## src/rtl/obj_pkg.sv

```systemverilog
// Shared definitions for the OBJ affine sequencer slice.
//   - FSM state encodings
//   - screen width and OAM affine-parameter addressing constants
//   - obj_attr_t : object attributes captured when a start is accepted
//   - obj_pix_t  : one texel request handed to the tile fetcher
package obj_pkg;

  // FSM states
  localparam logic [1:0] ST_IDLE  = 2'd0;
  localparam logic [1:0] ST_FETCH = 2'd1;
  localparam logic [1:0] ST_RUN   = 2'd2;
  localparam logic [1:0] ST_DRAIN = 2'd3;

  // First off-screen column
  localparam int OBJ_SCREEN_W = 240;

  // PA..PD of group n sit at halfwords 16n+3, 16n+7, 16n+11, 16n+15
  localparam int OAM_AFF_STRIDE = 16;
  localparam int OAM_AFF_STEP   = 4;
  localparam int OAM_AFF_OFS    = 3;

  typedef struct packed {
    logic [7:0] row;   // scanline being rendered
    logic [7:0] w;     // bounding-box width
    logic [7:0] h;     // bounding-box height
    logic [8:0] cx;    // box center x (mod 512)
    logic [7:0] cy;    // box center y (mod 256)
    logic       dbl;   // double-size box
    logic [4:0] pidx;  // affine parameter group
  } obj_attr_t;

  typedef struct packed {
    logic [7:0] sx;    // screen column
    logic [5:0] tx;    // texel x
    logic [5:0] ty;    // texel y
  } obj_pix_t;

  // Halfword address of parameter k (0=PA .. 3=PD) in group pidx
  function automatic int aff_addr(logic [4:0] pidx, logic [1:0] k);
    return OAM_AFF_STRIDE * int'(pidx) + OAM_AFF_STEP * int'(k) + OAM_AFF_OFS;
  endfunction

endpackage

```

## src/rtl/obj_pix_skid.sv

```systemverilog
// Single-entry valid/ready output register for texel requests.
// Ports:
//   clock_i, reset_n_i : clock, synchronous active-low reset
//   ld_i               : upstream is evaluating a column this cycle
//   emit_i             : the evaluated column produces a texel
//   pix_i              : texel payload for the evaluated column
//   ready_i            : downstream accepts the held texel
//   free_o             : register can take a new column this cycle
//   valid_o, pix_o     : registered texel output
module obj_pix_skid
  import obj_pkg::*;
(
  input  logic     clock_i,
  input  logic     reset_n_i,
  input  logic     ld_i,
  input  logic     emit_i,
  input  obj_pix_t pix_i,
  input  logic     ready_i,
  output logic     free_o,
  output logic     valid_o,
  output obj_pix_t pix_o
);

  logic     valid_q, valid_d;
  obj_pix_t pix_q, pix_d;

  // Empty, or the held entry leaves this cycle.
  assign free_o = !valid_q || ready_i;

  always_comb begin
    valid_d = valid_q;
    pix_d   = pix_q;
    if (free_o) begin
      // A skipped column still clears a consumed entry.
      valid_d = ld_i && emit_i;
      if (ld_i && emit_i) pix_d = pix_i;
    end
  end

  always_ff @(posedge clock_i) begin
    if (!reset_n_i) begin
      valid_q <= 1'b0;
      pix_q   <= '0;
    end else begin
      valid_q <= valid_d;
      pix_q   <= pix_d;
    end
  end

  assign valid_o = valid_q;
  assign pix_o   = pix_q;

endmodule

```

## src/rtl/obj_affine_sequencer.sv

```systemverilog
// Per-object, per-scanline controller for the OBJ rotation/scaling unit.
// A start in IDLE captures the object, four OAM reads fetch PA..PD, then
// the bounding box is swept one column per cycle. Visible, non-transparent
// texels go to the tile fetcher through a one-entry valid/ready register.
// Ports:
//   clock_i, reset_n_i          : clock, synchronous active-low reset
//   start_i + object inputs     : obj_x/obj_y/row/hsize/vsize/double/param_idx
//   busy_o, done_o              : status; done is a one-cycle pulse
//   oam_rd_o/oam_addr_o/oam_rdata_i : affine parameter fetch (1-cycle latency)
//   rs_*_o / rs_*_i             : rot/scale unit interface (unit is external)
//   pix_valid_o/pix_ready_i/pix_*_o : texel request handshake
module obj_affine_sequencer
  import obj_pkg::*;
#(
  parameter int SCREEN_W = OBJ_SCREEN_W,
  parameter int OAM_AW   = 9
) (
  input  logic              clock_i,
  input  logic              reset_n_i,
  input  logic              start_i,
  input  logic [8:0]        obj_x_i,
  input  logic [7:0]        obj_y_i,
  input  logic [7:0]        row_i,
  input  logic [7:0]        hsize_i,
  input  logic [7:0]        vsize_i,
  input  logic              double_size_i,
  input  logic [4:0]        param_idx_i,
  output logic              busy_o,
  output logic              done_o,
  output logic              oam_rd_o,
  output logic [OAM_AW-1:0] oam_addr_o,
  input  logic [15:0]       oam_rdata_i,
  output logic [7:0]        rs_row_o,
  output logic [7:0]        rs_col_o,
  output logic [15:0]       rs_a_o,
  output logic [15:0]       rs_b_o,
  output logic [15:0]       rs_c_o,
  output logic [15:0]       rs_d_o,
  output logic [8:0]        rs_obj_x_o,
  output logic [7:0]        rs_obj_y_o,
  output logic [7:0]        rs_hsize_o,
  output logic [7:0]        rs_vsize_o,
  output logic              rs_double_o,
  input  logic [5:0]        rs_x_i,
  input  logic [5:0]        rs_y_i,
  input  logic              rs_transparent_i,
  output logic              pix_valid_o,
  input  logic              pix_ready_i,
  output logic [7:0]        pix_screen_x_o,
  output logic [5:0]        pix_tex_x_o,
  output logic [5:0]        pix_tex_y_o
);

  logic [1:0]  state_q, state_d;
  obj_attr_t   attr_q, attr_d;
  logic [1:0]  k_q, k_d;          // FETCH beat
  logic [8:0]  col_q, col_d;      // current screen column, wraps mod 512
  logic [7:0]  cnt_q, cnt_d;      // columns already evaluated
  logic        cap_vld_q, cap_vld_d;  // oam_rdata holds a parameter
  logic [1:0]  cap_idx_q, cap_idx_d;  // ... and which one
  logic [15:0] pa_q, pa_d, pb_q, pb_d, pc_q, pc_d, pd_q, pd_d;
  logic        done_q, done_d;

  logic        free, run, emit, col_vis;
  logic [7:0]  w_cap, h_cap, w_half, h_half;
  obj_pix_t    pix_in, pix_out;

  // Bounding box of the object being captured
  assign w_cap  = double_size_i ? {hsize_i[6:0], 1'b0} : hsize_i;
  assign h_cap  = double_size_i ? {vsize_i[6:0], 1'b0} : vsize_i;
  assign w_half = double_size_i ? hsize_i : {1'b0, hsize_i[7:1]};
  assign h_half = double_size_i ? vsize_i : {1'b0, vsize_i[7:1]};

  assign run     = (state_q == ST_RUN);
  assign col_vis = ({23'd0, col_q} < 32'(SCREEN_W));
  assign emit    = col_vis && !rs_transparent_i;
  assign pix_in  = '{sx: col_q[7:0], tx: rs_x_i, ty: rs_y_i};

  always_comb begin
    state_d   = state_q;
    attr_d    = attr_q;
    k_d       = k_q;
    col_d     = col_q;
    cnt_d     = cnt_q;
    done_d    = 1'b0;
    // Read issued in beat k returns on the next cycle.
    cap_vld_d = (state_q == ST_FETCH);
    cap_idx_d = k_q;
    pa_d      = pa_q;
    pb_d      = pb_q;
    pc_d      = pc_q;
    pd_d      = pd_q;

    if (cap_vld_q) begin
      case (cap_idx_q)
        2'd0:    pa_d = oam_rdata_i;
        2'd1:    pb_d = oam_rdata_i;
        2'd2:    pc_d = oam_rdata_i;
        default: pd_d = oam_rdata_i;
      endcase
    end

    case (state_q)
      ST_IDLE: begin
        if (start_i) begin
          attr_d.row  = row_i;
          attr_d.w    = w_cap;
          attr_d.h    = h_cap;
          attr_d.cx   = obj_x_i + {1'b0, w_half};
          attr_d.cy   = obj_y_i + h_half;
          attr_d.dbl  = double_size_i;
          attr_d.pidx = param_idx_i;
          col_d       = obj_x_i;
          cnt_d       = 8'd0;
          k_d         = 2'd0;
          state_d     = ST_FETCH;
        end
      end
      ST_FETCH: begin
        k_d = k_q + 2'd1;
        if (k_q == 2'd3) state_d = ST_RUN;
      end
      ST_RUN: begin
        // A held output register freezes the sweep.
        if (free) begin
          col_d = col_q + 9'd1;
          cnt_d = cnt_q + 8'd1;
          if (cnt_q == attr_q.w - 8'd1) state_d = ST_DRAIN;
        end
      end
      default: begin
        if (free) begin
          done_d  = 1'b1;
          state_d = ST_IDLE;
        end
      end
    endcase
  end

  always_ff @(posedge clock_i) begin
    if (!reset_n_i) begin
      state_q   <= ST_IDLE;
      attr_q    <= '0;
      k_q       <= 2'd0;
      col_q     <= 9'd0;
      cnt_q     <= 8'd0;
      cap_vld_q <= 1'b0;
      cap_idx_q <= 2'd0;
      pa_q      <= 16'd0;
      pb_q      <= 16'd0;
      pc_q      <= 16'd0;
      pd_q      <= 16'd0;
      done_q    <= 1'b0;
    end else begin
      state_q   <= state_d;
      attr_q    <= attr_d;
      k_q       <= k_d;
      col_q     <= col_d;
      cnt_q     <= cnt_d;
      cap_vld_q <= cap_vld_d;
      cap_idx_q <= cap_idx_d;
      pa_q      <= pa_d;
      pb_q      <= pb_d;
      pc_q      <= pc_d;
      pd_q      <= pd_d;
      done_q    <= done_d;
    end
  end

  obj_pix_skid u_skid (
    .clock_i   (clock_i),
    .reset_n_i (reset_n_i),
    .ld_i      (run),
    .emit_i    (emit),
    .pix_i     (pix_in),
    .ready_i   (pix_ready_i),
    .free_o    (free),
    .valid_o   (pix_valid_o),
    .pix_o     (pix_out)
  );

  assign busy_o     = (state_q != ST_IDLE);
  assign done_o     = done_q;
  assign oam_rd_o   = (state_q == ST_FETCH);
  assign oam_addr_o = oam_rd_o ? OAM_AW'(aff_addr(attr_q.pidx, k_q)) : '0;

  assign rs_row_o    = attr_q.row;
  assign rs_col_o    = col_q[7:0];
  assign rs_a_o      = pa_q;
  assign rs_b_o      = pb_q;
  assign rs_c_o      = pc_q;
  // PD is still on the read bus during the first RUN cycle; forward it so
  // the first column is evaluated with the full parameter set.
  assign rs_d_o      = (cap_vld_q && cap_idx_q == 2'd3) ? oam_rdata_i : pd_q;
  assign rs_obj_x_o  = attr_q.cx;
  assign rs_obj_y_o  = attr_q.cy;
  assign rs_hsize_o  = attr_q.w;
  assign rs_vsize_o  = attr_q.h;
  assign rs_double_o = attr_q.dbl;

  assign pix_screen_x_o = pix_out.sx;
  assign pix_tex_x_o    = pix_out.tx;
  assign pix_tex_y_o    = pix_out.ty;

endmodule

```

## config.mk

```make
export PLATFORM = asap7
export DESIGN_NAME = obj_affine_sequencer
export DESIGN_NICKNAME = d
export VERILOG_FILES = /design/src/rtl/obj_pkg.sv /design/src/rtl/obj_pix_skid.sv /design/src/rtl/obj_affine_sequencer.sv
export SDC_FILE = /design/constraint.sdc
export NUM_CORES = 1
export LEC_CHECK = 0
export BUFFER_PORTS_ARGS = -buffer_cell BUFx2_ASAP7_75t_R
export CORE_MARGIN = 1
export CORE_UTILIZATION = 49
export CORNER = BC
export CTS_CLUSTER_DIAMETER = 50
export DETAILED_ROUTE_END_ITERATION = 12
export HOLD_SLACK_MARGIN = 3.0
export PLACE_DENSITY = 0.78
export REMOVE_ABC_BUFFERS = 1
export SKIP_CTS_REPAIR_TIMING = 1
export SYNTH_ARGS = -nofsm -noshare
export SYNTH_HDL_FRONTEND = slang
export SYNTH_HIERARCHICAL = 1
export SYNTH_MINIMUM_KEEP_SIZE = 0
export SYNTH_SLANG_ARGS = --single-unit
```

## constraint.sdc

```tcl
# times in ps, capacitances in fF
create_clock -name clock_i -period 240 [get_ports clock_i]
set_input_delay 0 -clock clock_i [delete_from_list [all_inputs] [get_ports clock_i]]
set_output_delay 0 -clock clock_i [all_outputs]
set_load 1 [all_outputs]
```

Word level (Yosys, flattened, before mapping)
Cells that the tools add are included.
W data, S select, Z words.
Operators by class
  magnitude comparators: 1
  reductions and logical operators: 23
  mux-type cells: 21
  bitwise operators: 2
  $add $sub $neg: 8
  eq/ne operators: 11
Operator list (count)
  $mux W8: 6
  $mux W9: 3
  $pmux W9 S2: 1
  $mux W16: 1
  $pmux W8 S2: 1
  $reduce_and A2 Y1: 7
  $mux W2: 6
  $add A9 B1 Y9 const B: 1
  $add A9 B2 Y9 const B: 1
  $add A9 B4 Y9: 1
  $add A9 B8 Y9: 1
  $lt A9 B8 Y1 const B: 1
  $add A8 B1 Y8 const B: 1
  $add A8 B8 Y8: 1
  $eq A2 B2 Y1 const B: 4
  $eq A8 B8 Y1: 1
  $sub A8 B1 Y8 const B: 1
  $ne A2 B2 Y1 const B: 3
  $pmux W2 S3: 1
  $reduce_bool A2 Y1: 3
  $reduce_and A5 Y1: 1
  $eq A2 B1 Y1 const B: 2
  $logic_not A2 Y1: 2
  $pmux W2 S2: 1
  other kinds (11): 15
Word-level totals
  register bits: 157
  input bits: 80
  word-level logic and storage cells: 88
  output and inout port bits: 147

Logic depth before layout (Yosys ltp)
Gate-level depths: netlist of the first run.
  depth after elaboration: 5
  gate-level depth with buffers: 14
  mapped depth without buffers: 12

Cells and area by module
The synthesis of the first run kept the hierarchy.
By module, submodules not included
  obj_affine_sequencer: instances 1, cells each 860, sequential area each 39.658 um^2, area each 104.786 um^2
  obj_pix_skid: instances 1, cells each 95, sequential area each 6.124 um^2, area each 12.320 um^2

Worst setup path before layout of the first run
Ideal clock, no wire load.
  path type: input-to-reg
  start point: in double_size_i
  end point: reg attr_q (netlist bit rs_obj_y_o[7])
  required time: 229.9 ps
  path slack: -36.4 ps
  arrival time: 266.3 ps
  setup time: 10.1 ps
  stages: 14
  path buffers: 2
  path through: BUFx3 BUFx2 AND2x2 AO21x1 NAND2x1 FAx1 FAx1 INVx1 MAJx2 MAJx2 MAJx2 MAJx2 XNOR2x1 OA211x2
On the way
  word-level cells in the longest chain between the ends: 2
RTL lines
  start: declaration: line obj_affine_sequencer.sv:26  | input logic double_size_i,
  $mux W8: line obj_affine_sequencer.sv:72  | assign h_half = double_size_i ? vsize_i : {1'b0, vsize_i[7:1]};
  $add A8 B8 Y8: line obj_affine_sequencer.sv:110  | attr_d.cy = obj_y_i + h_half;
  end signal: assignment: line obj_affine_sequencer.sv:156  | attr_q <= attr_d;
  end: declaration: line obj_affine_sequencer.sv:55  | obj_attr_t attr_q, attr_d;
No other way between the ends.
A chain may end at the register's enable or synchronous reset.

Worst setup path in the final report of the first run
Ends and elaborated chain as after synthesis.

==> results.yml, run 1 <==
pwr:
  power.total_mw: 4.07
  ir_worst_vdd_uv: 9360
  power_density_nw_per_um2: 25600
  leakage_nw: 107
die:
  design.core.area_um2: 233
  pin_count: 227
  dieArea_um2: 305
  fp-row-count: 56
  start_util_pct: 50.3
  fp.dieW_um: 17.5
  die_h_um: 17.5
timing:
  finalHoldViolCount: 8
  worstMarginPinSlew_ps: 104
  post-route-min-period_ps: 230
  max_slew_margin_pct: 67.5
  setup_violations: 0
  worst_slack_ps: 9.83
  final_max_slew_viol_count: 0
  grt_setup_unrepaired: "false"
  final.period_utilization_pct: 95.9
  setup_tns_ps: 0
  fmax_mhz: 4340
  fin_skew_ps: 4.62
  timing.hold.ws_ps: -19.6
detailed_routing:
  route.layer.m2.wl_um: 1010
  wl_m3_um: 1360
  drtPass1Iterations: 4
  drc: 0
  dr_wl_m4_um: 328
  num_vias: 9819
  postRouteAntennaNets: 0
  top_layer: "M5"
  wl_per_cell_um: 1.83
  drt_iter0_drc: 280
  routed_wl_um: 2780
  vias_per_cell: 6.47
critical_path:
  critPathCaptureType: "flip-flop"
  critPathArrivalTime_ps: 285
  startpoint: "double_size_i"
  reg2reg_from: "u_skid/valid_o$_SDFFE_PN0P_"
  crit_fanout: 5
  cp-start-kind: "input port"
  cp.required_ps: 295
  critPathKind: "in2reg"
synthesis:
  yosysUniqueCellTypes: 38
  post-synth-top-area-cell: "DFFHQNx1"
  yosysWarnings: 33
  synth-async-reset-ratio_pct: 0
  syn_area_per_cell_um2: 0.123
  synth_top_area_share_pct: 39.1
  synth.yosys.seq_area_share_pct: 39.1
  synth_commonest_cells: "DFFHQNx1, INVx1, OA211x2, BUFx2, NAND2x1"
  synthesis.instances: 955
  yosysMostFrequentCell: "DFFHQNx1"
  synth-seq-cells: 157
  synth.area.top_cells: "DFFHQNx1, OA211x2, NAND2x1"
  ys.flop_type: "DFFHQNx1"
  synth_area_um2: 117
grt:
  grt_pass1_wl_um: 3810
  track_usage_pct: 9.50
  first_global_vias: 8021
  grt_max_degree: 63
  grt_overflow: 0
clock_tree:
  cts.htree.levels: 4
  clk_pin_slew_ps: 14
  clockRootBuffer: "BUFx4"
  cts_tree: "done"
  numCtsBuffers: 17
  cts.sinks: 157
  clockBufferDepth: 2
  clk_latency_ps: 64
worst_hold_path:
  hold_class: "in2reg"
  hold_start: "rs_y_i[0]"
layout:
  diodes: 0
  ff_latch_area_um2: 45.8
  syn_to_final_growth_pct: 36.0
  fillers: 1085
  fin_nets: 1475
  layout-drive-gt1-share_pct: 61.4
  fin_area_um2: 159
  multi_input_area_um2: 56.7
placement:
  dpl_cell_area_um2: 133
  pre_cts_ws_ps: -14.4
  dp_hpwl_um: 1820
  portBuffers: 226
  gp_congestion: 0.551
flow_run:
  max-cap-violations: 0
outcome:
  violations: "negative hold slack"
  outcome: "finished with violations"
## metrics by stage
step	util (%)	instances
5_1_grt	68.4	1517
3_3_place_gp	57.1	1230
3_5_place_dp	57.1	1230
4_1_cts	60.4	1262
6_report	68.4	1517
2_1_floorplan	-	850
## worst max-delay path, stage by stage
cell     delay, ps
BUFx2           15
BUFx2           17
INVx3            7
AO21x1          19
NAND2x1         12
FAx1            22
FAx1            27
INVx1            9
MAJx2           20
MAJx2           21
MAJx2           20
MAJx2           19
BUFx2           14
XNOR2x1         14
BUFx2           13
OA211x2         21
BUFx2           14
## placed cells by master, fill, tap and decap left out, types with 2 or more instances in the layout
master	count
BUFx2	481
DFFHQNx1	157
INVx1	148
OA211x2	116
NAND2x1	84
AND2x2	56
AO21x1	48
OR2x2	46
BUFx3	37
OA21x2	36
OR3x1	26
AND3x1	24
XNOR2x2	21
NOR2x1	16
BUFx10	16
XOR2x2	13
MAJx2	11
AO32x1	7
AOI21x1	6
AND4x1	5
BUFx6f	5
AO221x1	4
OAI21x1	4
AO22x1	3
FAx1	3
BUFx24	3
INVx8	3
XNOR2x1	2
AND5x1	2
CKINVDCx6p67	2
CKINVDCx8	2
INVx5	2
CKINVDCx9p33	2
## state kept, by name (all words and copies together), names as in the netlist, 2 cells and up
signal,flops
u_skid/pix_o,20
pd_q,16
rs_a_o,16
rs_b_o,16
rs_c_o,16
col_q,9
rs_obj_x_o,9
cnt_q,8
rs_hsize_o,8
rs_obj_y_o,8
rs_row_o,8
rs_vsize_o,8
attr_q,5
cap_idx_d,2
cap_idx_q,2
state_q,2
## logic make-up after synthesis
family / Yosys count / share of synthesized area (%)
AOI/OAI and AO/OA: 232 / 22.1
xor gates and xnor gates: 36 / 4.96
adders and majority gates: 14 / 1.76
buffers and inverters: 255 / 12.5
DFF: 157 / 39.1
and+or+nand+nor: 261 / 19.6
## worst paths after layout
kind / endpoint / slack [ps] / cells after the start
hold reg to reg: rs_vsize_o[2]$_SDFFE_PN0P_ / 48 / 3
setup / recovery: rs_obj_y_o[7]$_SDFFE_PN0P_ / 10 / 17
setup reg to reg: cnt_q[7]$_SDFFE_PN0P_ / 11 / 9
hold / removal: u_skid/pix_o[0]$_SDFFE_PN0P_ / -20 / 4
## routing by layer
| metal | global-route usage (%) | up-vias |
|---|---|---|
| M1 | - | 3952 |
| M2 | 22.8 | 5121 |
| M3 | 17.4 | 629 |
| M4 | 4.00 | 117 |
| M5 | 2.61 | 0 |
| M6 | 0 | 0 |
| M7 | 0 | - |
## report_power, final
part / total, mW / internal (mW) / switching [mW]
Sequential: 1.40 / 1.30 / 0.108
Combinational: 1.55 / 0.865 / 0.686
Clock: 1.12 / 0.617 / 0.501
## cell type report
cell class              instances  share of cell area [%]
clock buffers                  20                    2.94
clock inverters                12                    1.96
inverters                     150                    4.15
multi-input cells             543                    35.6
flip-flops and latches        157                    28.8
well taps                     112                    2.05
repair buffers                523                    24.5
Power figures use the tool's default switching activity.
==> run 2, diff against run 1 <==
- SETUP_SLACK_MARGIN: unset -> 15.0
- SLEW_MARGIN: unset -> 10
==> run 2 against run 1 <==
The flow still finishes with violations (negative hold slack). Clock-buffer cell count stayed put. Sequential power hardly changed. Fmax is 4.7% higher. Combinational power hardly changed. Critical endpoint is now rs_d_o[3]. Largest power group unchanged. Highest routed layer unchanged.
==> results.yml, run 2 (synthesis results as in run 1) <==
outcome:
  outcome: "finished with violations"
  violations: "negative hold slack"
detailed_routing:
  num_vias: 9899
  wl_m3_um: 1380
  drc: 0
  route.layer.m2.wl_um: 1030
  postRouteAntennaNets: 0
  drt_iter0_drc: 289
  wl_per_cell_um: 1.86
  dr_wl_m4_um: 329
  vias_per_cell: 6.52
  routed_wl_um: 2830
  drtPass1Iterations: 4
timing:
  worstMarginPinSlew_ps: 110
  setup_violations: 0
  grt_setup_unrepaired: "false"
  timing.hold.ws_ps: -19.0
  setup_tns_ps: 0
  max_slew_margin_pct: 65.6
  finalHoldViolCount: 9
  final.period_utilization_pct: 91.6
  fin_skew_ps: 4.98
  post-route-min-period_ps: 220
  final_max_slew_viol_count: 0
  fmax_mhz: 4550
pwr:
  power_density_nw_per_um2: 25500
  leakage_nw: 107
  ir_worst_vdd_uv: 9150
die:
  die_h_um: 17.5
  fp.dieW_um: 17.5
  design.core.area_um2: 233
  start_util_pct: 50.3
  fp-row-count: 56
  pin_count: 227
  dieArea_um2: 305
placement:
  gp_congestion: 0.551
  portBuffers: 226
  dp_hpwl_um: 1820
critical_path:
  critPathMaxStageDelay_ps: 42
  critPathArrivalTime_ps: 220
  path_buf_inv: 2
  critPathCaptureType: "output port"
  critPathTopFamily: "simple AND/OR/NAND/NOR gates"
  crit_fanout: 32
  critPathKind: "reg2out"
  cp.required_ps: 240
  cp-start-kind: "flip-flop"
  cpMaxStageDelayCell: "DFFHQNx1"
  cp_cell_sequence: "OR3x1, BUFx6f, NAND2x1, OA21x2, BUFx2"
clock_tree:
  clk_pin_slew_ps: 15
  cts.sinks: 157
  clockRootBuffer: "BUFx4"
  clk_latency_ps: 64
  numCtsBuffers: 17
  cts_tree: "done"
  cts.htree.levels: 4
  clockBufferDepth: 2
worst_hold_path:
  hold_class: "in2reg"
layout:
  fin_nets: 1477
  layout_commonest_cell: "BUFx2"
  diodes: 0
  fillers: 1078
  syn_to_final_growth_pct: 36.1
  layout_common_cells: "BUFx2, DFFHQNx1, INVx1"
  largest_reg_flops: 20
  layout-drive-gt1-share_pct: 61.6
grt:
  grt_max_degree: 63
  first_global_vias: 8021
  grt_overflow: 0
  grt_pass1_wl_um: 3810
  track_usage_pct: 9.50
flow_run:
  max-cap-violations: 0
## run 2: changes by cell type in the layout (fill, tap and decap cells not counted), sizes merged
cell,previous run,this run
BUF,543,545
## run 2: final cells by class
| type | instances | area, um2 | area share, % |
|---|---|---|---|
| multi-input cells | 543 | 56.7 | 35.6 |
| flip-flops and latches | 157 | 45.8 | 28.7 |
| repair buffers | 525 | 39.2 | 24.6 |
| inverters | 150 | 6.62 | 4.15 |
| clock buffers | 20 | 4.68 | 2.94 |
| well taps | 112 | 3.27 | 2.05 |
| clock inverters | 12 | 3.12 | 1.96 |
## run 2: power breakdown
group          internal (mW)  switching [mW]  leakage, nW  total, mW
Sequential              1.30           0.108         25.7       1.41
Combinational          0.863           0.687         75.2       1.55
Clock                  0.617           0.500         6.05       1.12
Total                   2.78            1.30          107       4.07
## run 2: worst register-to-register path, stage by stage, from the launching register on
cell	delay (ps)
DFFHQNx1	47
XOR2x2	31
XNOR2x2	21
AND3x1	18
AO21x1	12
AND5x1	30
AOI21x1	15
OAI21x1	12
AND4x1	23
## run 2: worst paths after layout
check | startpoint | end | cells after the start | slack [ps]
worst min register to register | rs_vsize_o[2]$_SDFFE_PN0P_ | rs_vsize_o[2]$_SDFFE_PN0P_ | 3 | 48
worst max register to register | rs_hsize_o[2]$_SDFFE_PN0P_ | state_q[1]$_SDFFE_PN0P_ | 8 | 21
worst max-delay path | cap_vld_q$_SDFF_PN0_ | rs_d_o[3] | 5 | 20
worst min-delay path | rs_x_i[4] | u_skid/pix_o[10]$_SDFFE_PN0P_ | 4 | -19
## run 2: routing by layer
metal	track usage [%]	share of wire (%)
M7	0	0
M6	0	0
M5	2.61	3.1
M4	4.00	12
M3	17.4	49
M2	22.8	36
## run 2: through the flow
stage	cell area [um2]	worst slack (ps)	util (%)	std cells	total power, mW
2_1_floorplan	109	-29.8	-	850	2.44
3_3_place_gp	133	-12.2	57.1	1230	2.84
3_5_place_dp	133	-14.4	57.1	1230	2.85
4_1_cts	141	19.4	60.4	1262	3.94
5_1_grt	159	14.4	68.5	1519	4.18
6_report	159	20.2	68.5	1519	4.07
==> run 3, diff against run 2 <==
- PLACE_DENSITY: 0.78 -> 0.83
==> run 3 against run 2 <==
The flow still finishes with violations (negative hold slack). Highest routed layer is now M7. Clock-buffer cell count unchanged. Fmax decreased by 3.9%. Core utilization decreased by 0.37 points. Global-route usage about the same. Clock power decreased by 8%. Flip-flop and latch count unchanged.
==> results.yml, run 3 (synthesis results as in run 1) <==
layout:
  fin_nets: 1475
  fillers: 1014
  layout-drive-gt1-share_pct: 61.5
  layout_commonest_cell: "BUFx2"
  stdcell_count: 1517
  syn_to_final_growth_pct: 35.4
  diodes: 0
  layout_common_cells: "BUFx2, DFFHQNx1, INVx1"
  largest_reg_flops: 20
detailed_routing:
  drc: 0
  routed_wl_um: 2930
  vias_per_cell: 6.55
  num_vias: 9930
  wl_per_cell_um: 1.93
  postRouteAntennaNets: 0
  drtPass1Iterations: 6
  drt_iter0_drc: 251
critical_path:
  reg2reg_from: "rs_hsize_o[2]$_SDFFE_PN0P_"
  critPathKind: "reg2out"
  r2r_cells: 8
  critPathCaptureType: "output port"
  reg2reg_to: "state_q[1]$_SDFFE_PN0P_"
  cp-start-kind: "flip-flop"
  cp.required_ps: 240
  crit_fanout: 32
  critPathArrivalTime_ps: 229
  reg2reg_slack_ps: 21
clock_tree:
  cts_tree: "done"
  cts.htree.levels: 4
  clk_pin_slew_ps: 14
  clockRootBuffer: "BUFx4"
  clockBufferDepth: 2
  cts.sinks: 157
  clk_latency_ps: 65
  numCtsBuffers: 17
timing:
  post-route-min-period_ps: 229
  setup_violations: 0
  finalHoldViolCount: 10
  worstMarginPinSlew_ps: 103
  fmax_mhz: 4370
  max_slew_margin_pct: 67.8
  final_max_slew_viol_count: 0
  grt_setup_unrepaired: "true"
  fin_skew_ps: 5.78
  timing.hold.ws_ps: -18.1
  final.period_utilization_pct: 95.3
die:
  design.core.area_um2: 233
  fp.dieW_um: 17.5
  start_util_pct: 50.3
  die_h_um: 17.5
  pin_count: 227
  dieArea_um2: 305
  fp-row-count: 56
grt:
  track_usage_pct: 9.55
  grt_max_degree: 39
  first_global_vias: 8017
  grt_pass1_wl_um: 3820
  grt_overflow: 0
placement:
  dp.cells: 1230
  portBuffers: 226
  gp_congestion: 0.556
  dp_hpwl_um: 1840
outcome:
  violations: "negative hold slack"
  outcome: "finished with violations"
pwr:
  power_density_nw_per_um2: 25200
  power.total_mw: 4.00
  leakage_nw: 106
  ir_worst_vdd_uv: 8090
worst_hold_path:
  hold_class: "in2reg"
  holdPathEnd: "u_skid/pix_o[2]$_SDFFE_PN0P_"
  whs_path_depth: 4
  hold_start: "rs_y_i[2]"
flow_run:
  max-cap-violations: 0
[run 3: worst max path at each step]
| stage | from | end | slack [ps] | cells past startpoint |
|---|---|---|---|---|
| after floorplan | state_q[1]$_SDFFE_PN0P_ | rs_obj_x_o[8]$_SDFFE_PN0P_ | -30 | 4 |
| after global placement | double_size_i | rs_obj_y_o[7]$_SDFFE_PN0P_ | -16 | 13 |
| after detailed placement | double_size_i | rs_obj_y_o[7]$_SDFFE_PN0P_ | -19 | 13 |
| after CTS | cap_vld_q$_SDFF_PN0_ | rs_d_o[2] | 16 | 5 |
| after global routing | cap_idx_q[1]$_SDFF_PN0_ | rs_d_o[15] | 8 | 5 |
| final | cap_vld_q$_SDFF_PN0_ | rs_d_o[15] | 11 | 5 |
[run 3: report_power, final]
part           internal [mW]  switching, mW
Combinational          0.869          0.699
Sequential              1.30          0.105
Clock                  0.574          0.452
[run 3: metal layers]
metal  share of wire, %  GRT usage [%]  wire, um
M7                0.068              0         2
M2                   34           22.4       992
M5                  3.7           3.20       107
M3                   49           17.2      1430
M4                   13           4.30       388
M6                    0              0         0
[run 3: critical path, cell delays in order (launching register included)]
cell	delay (ps)
DFFHQNx1	41
OR3x1	23
BUFx5	24
NAND2x1	19
OA21x2	20
BUFx2	15
[run 3: layout make-up]
cell class,instances,area (um2),area share (%)
Timing Repair Buffer,523,39.0,24.6
Sequential cell,157,45.8,28.9
Multi-Input combinational cell,543,56.8,35.8
Inverter,150,6.60,4.17
Clock buffer,20,4.48,2.82
Clock inverter,12,2.67,1.68
Tap cell,112,3.27,2.06
[run 3: per-stage QoR]
stage	hold slack (ps)	TNS [ps]	cell area [um2]	setup slack [ps]	util [%]
floorplan	-0.538	-583	109	-29.8	-
global placement	22.5	-16.2	133	-16.2	57.1
detailed placement	22.5	-23.0	133	-19.3	57.1
CTS	-45.5	0	140	16.3	60.1
global route	-20.2	0	159	7.90	68.1
finish	-18.1	0	159	11.2	68.1
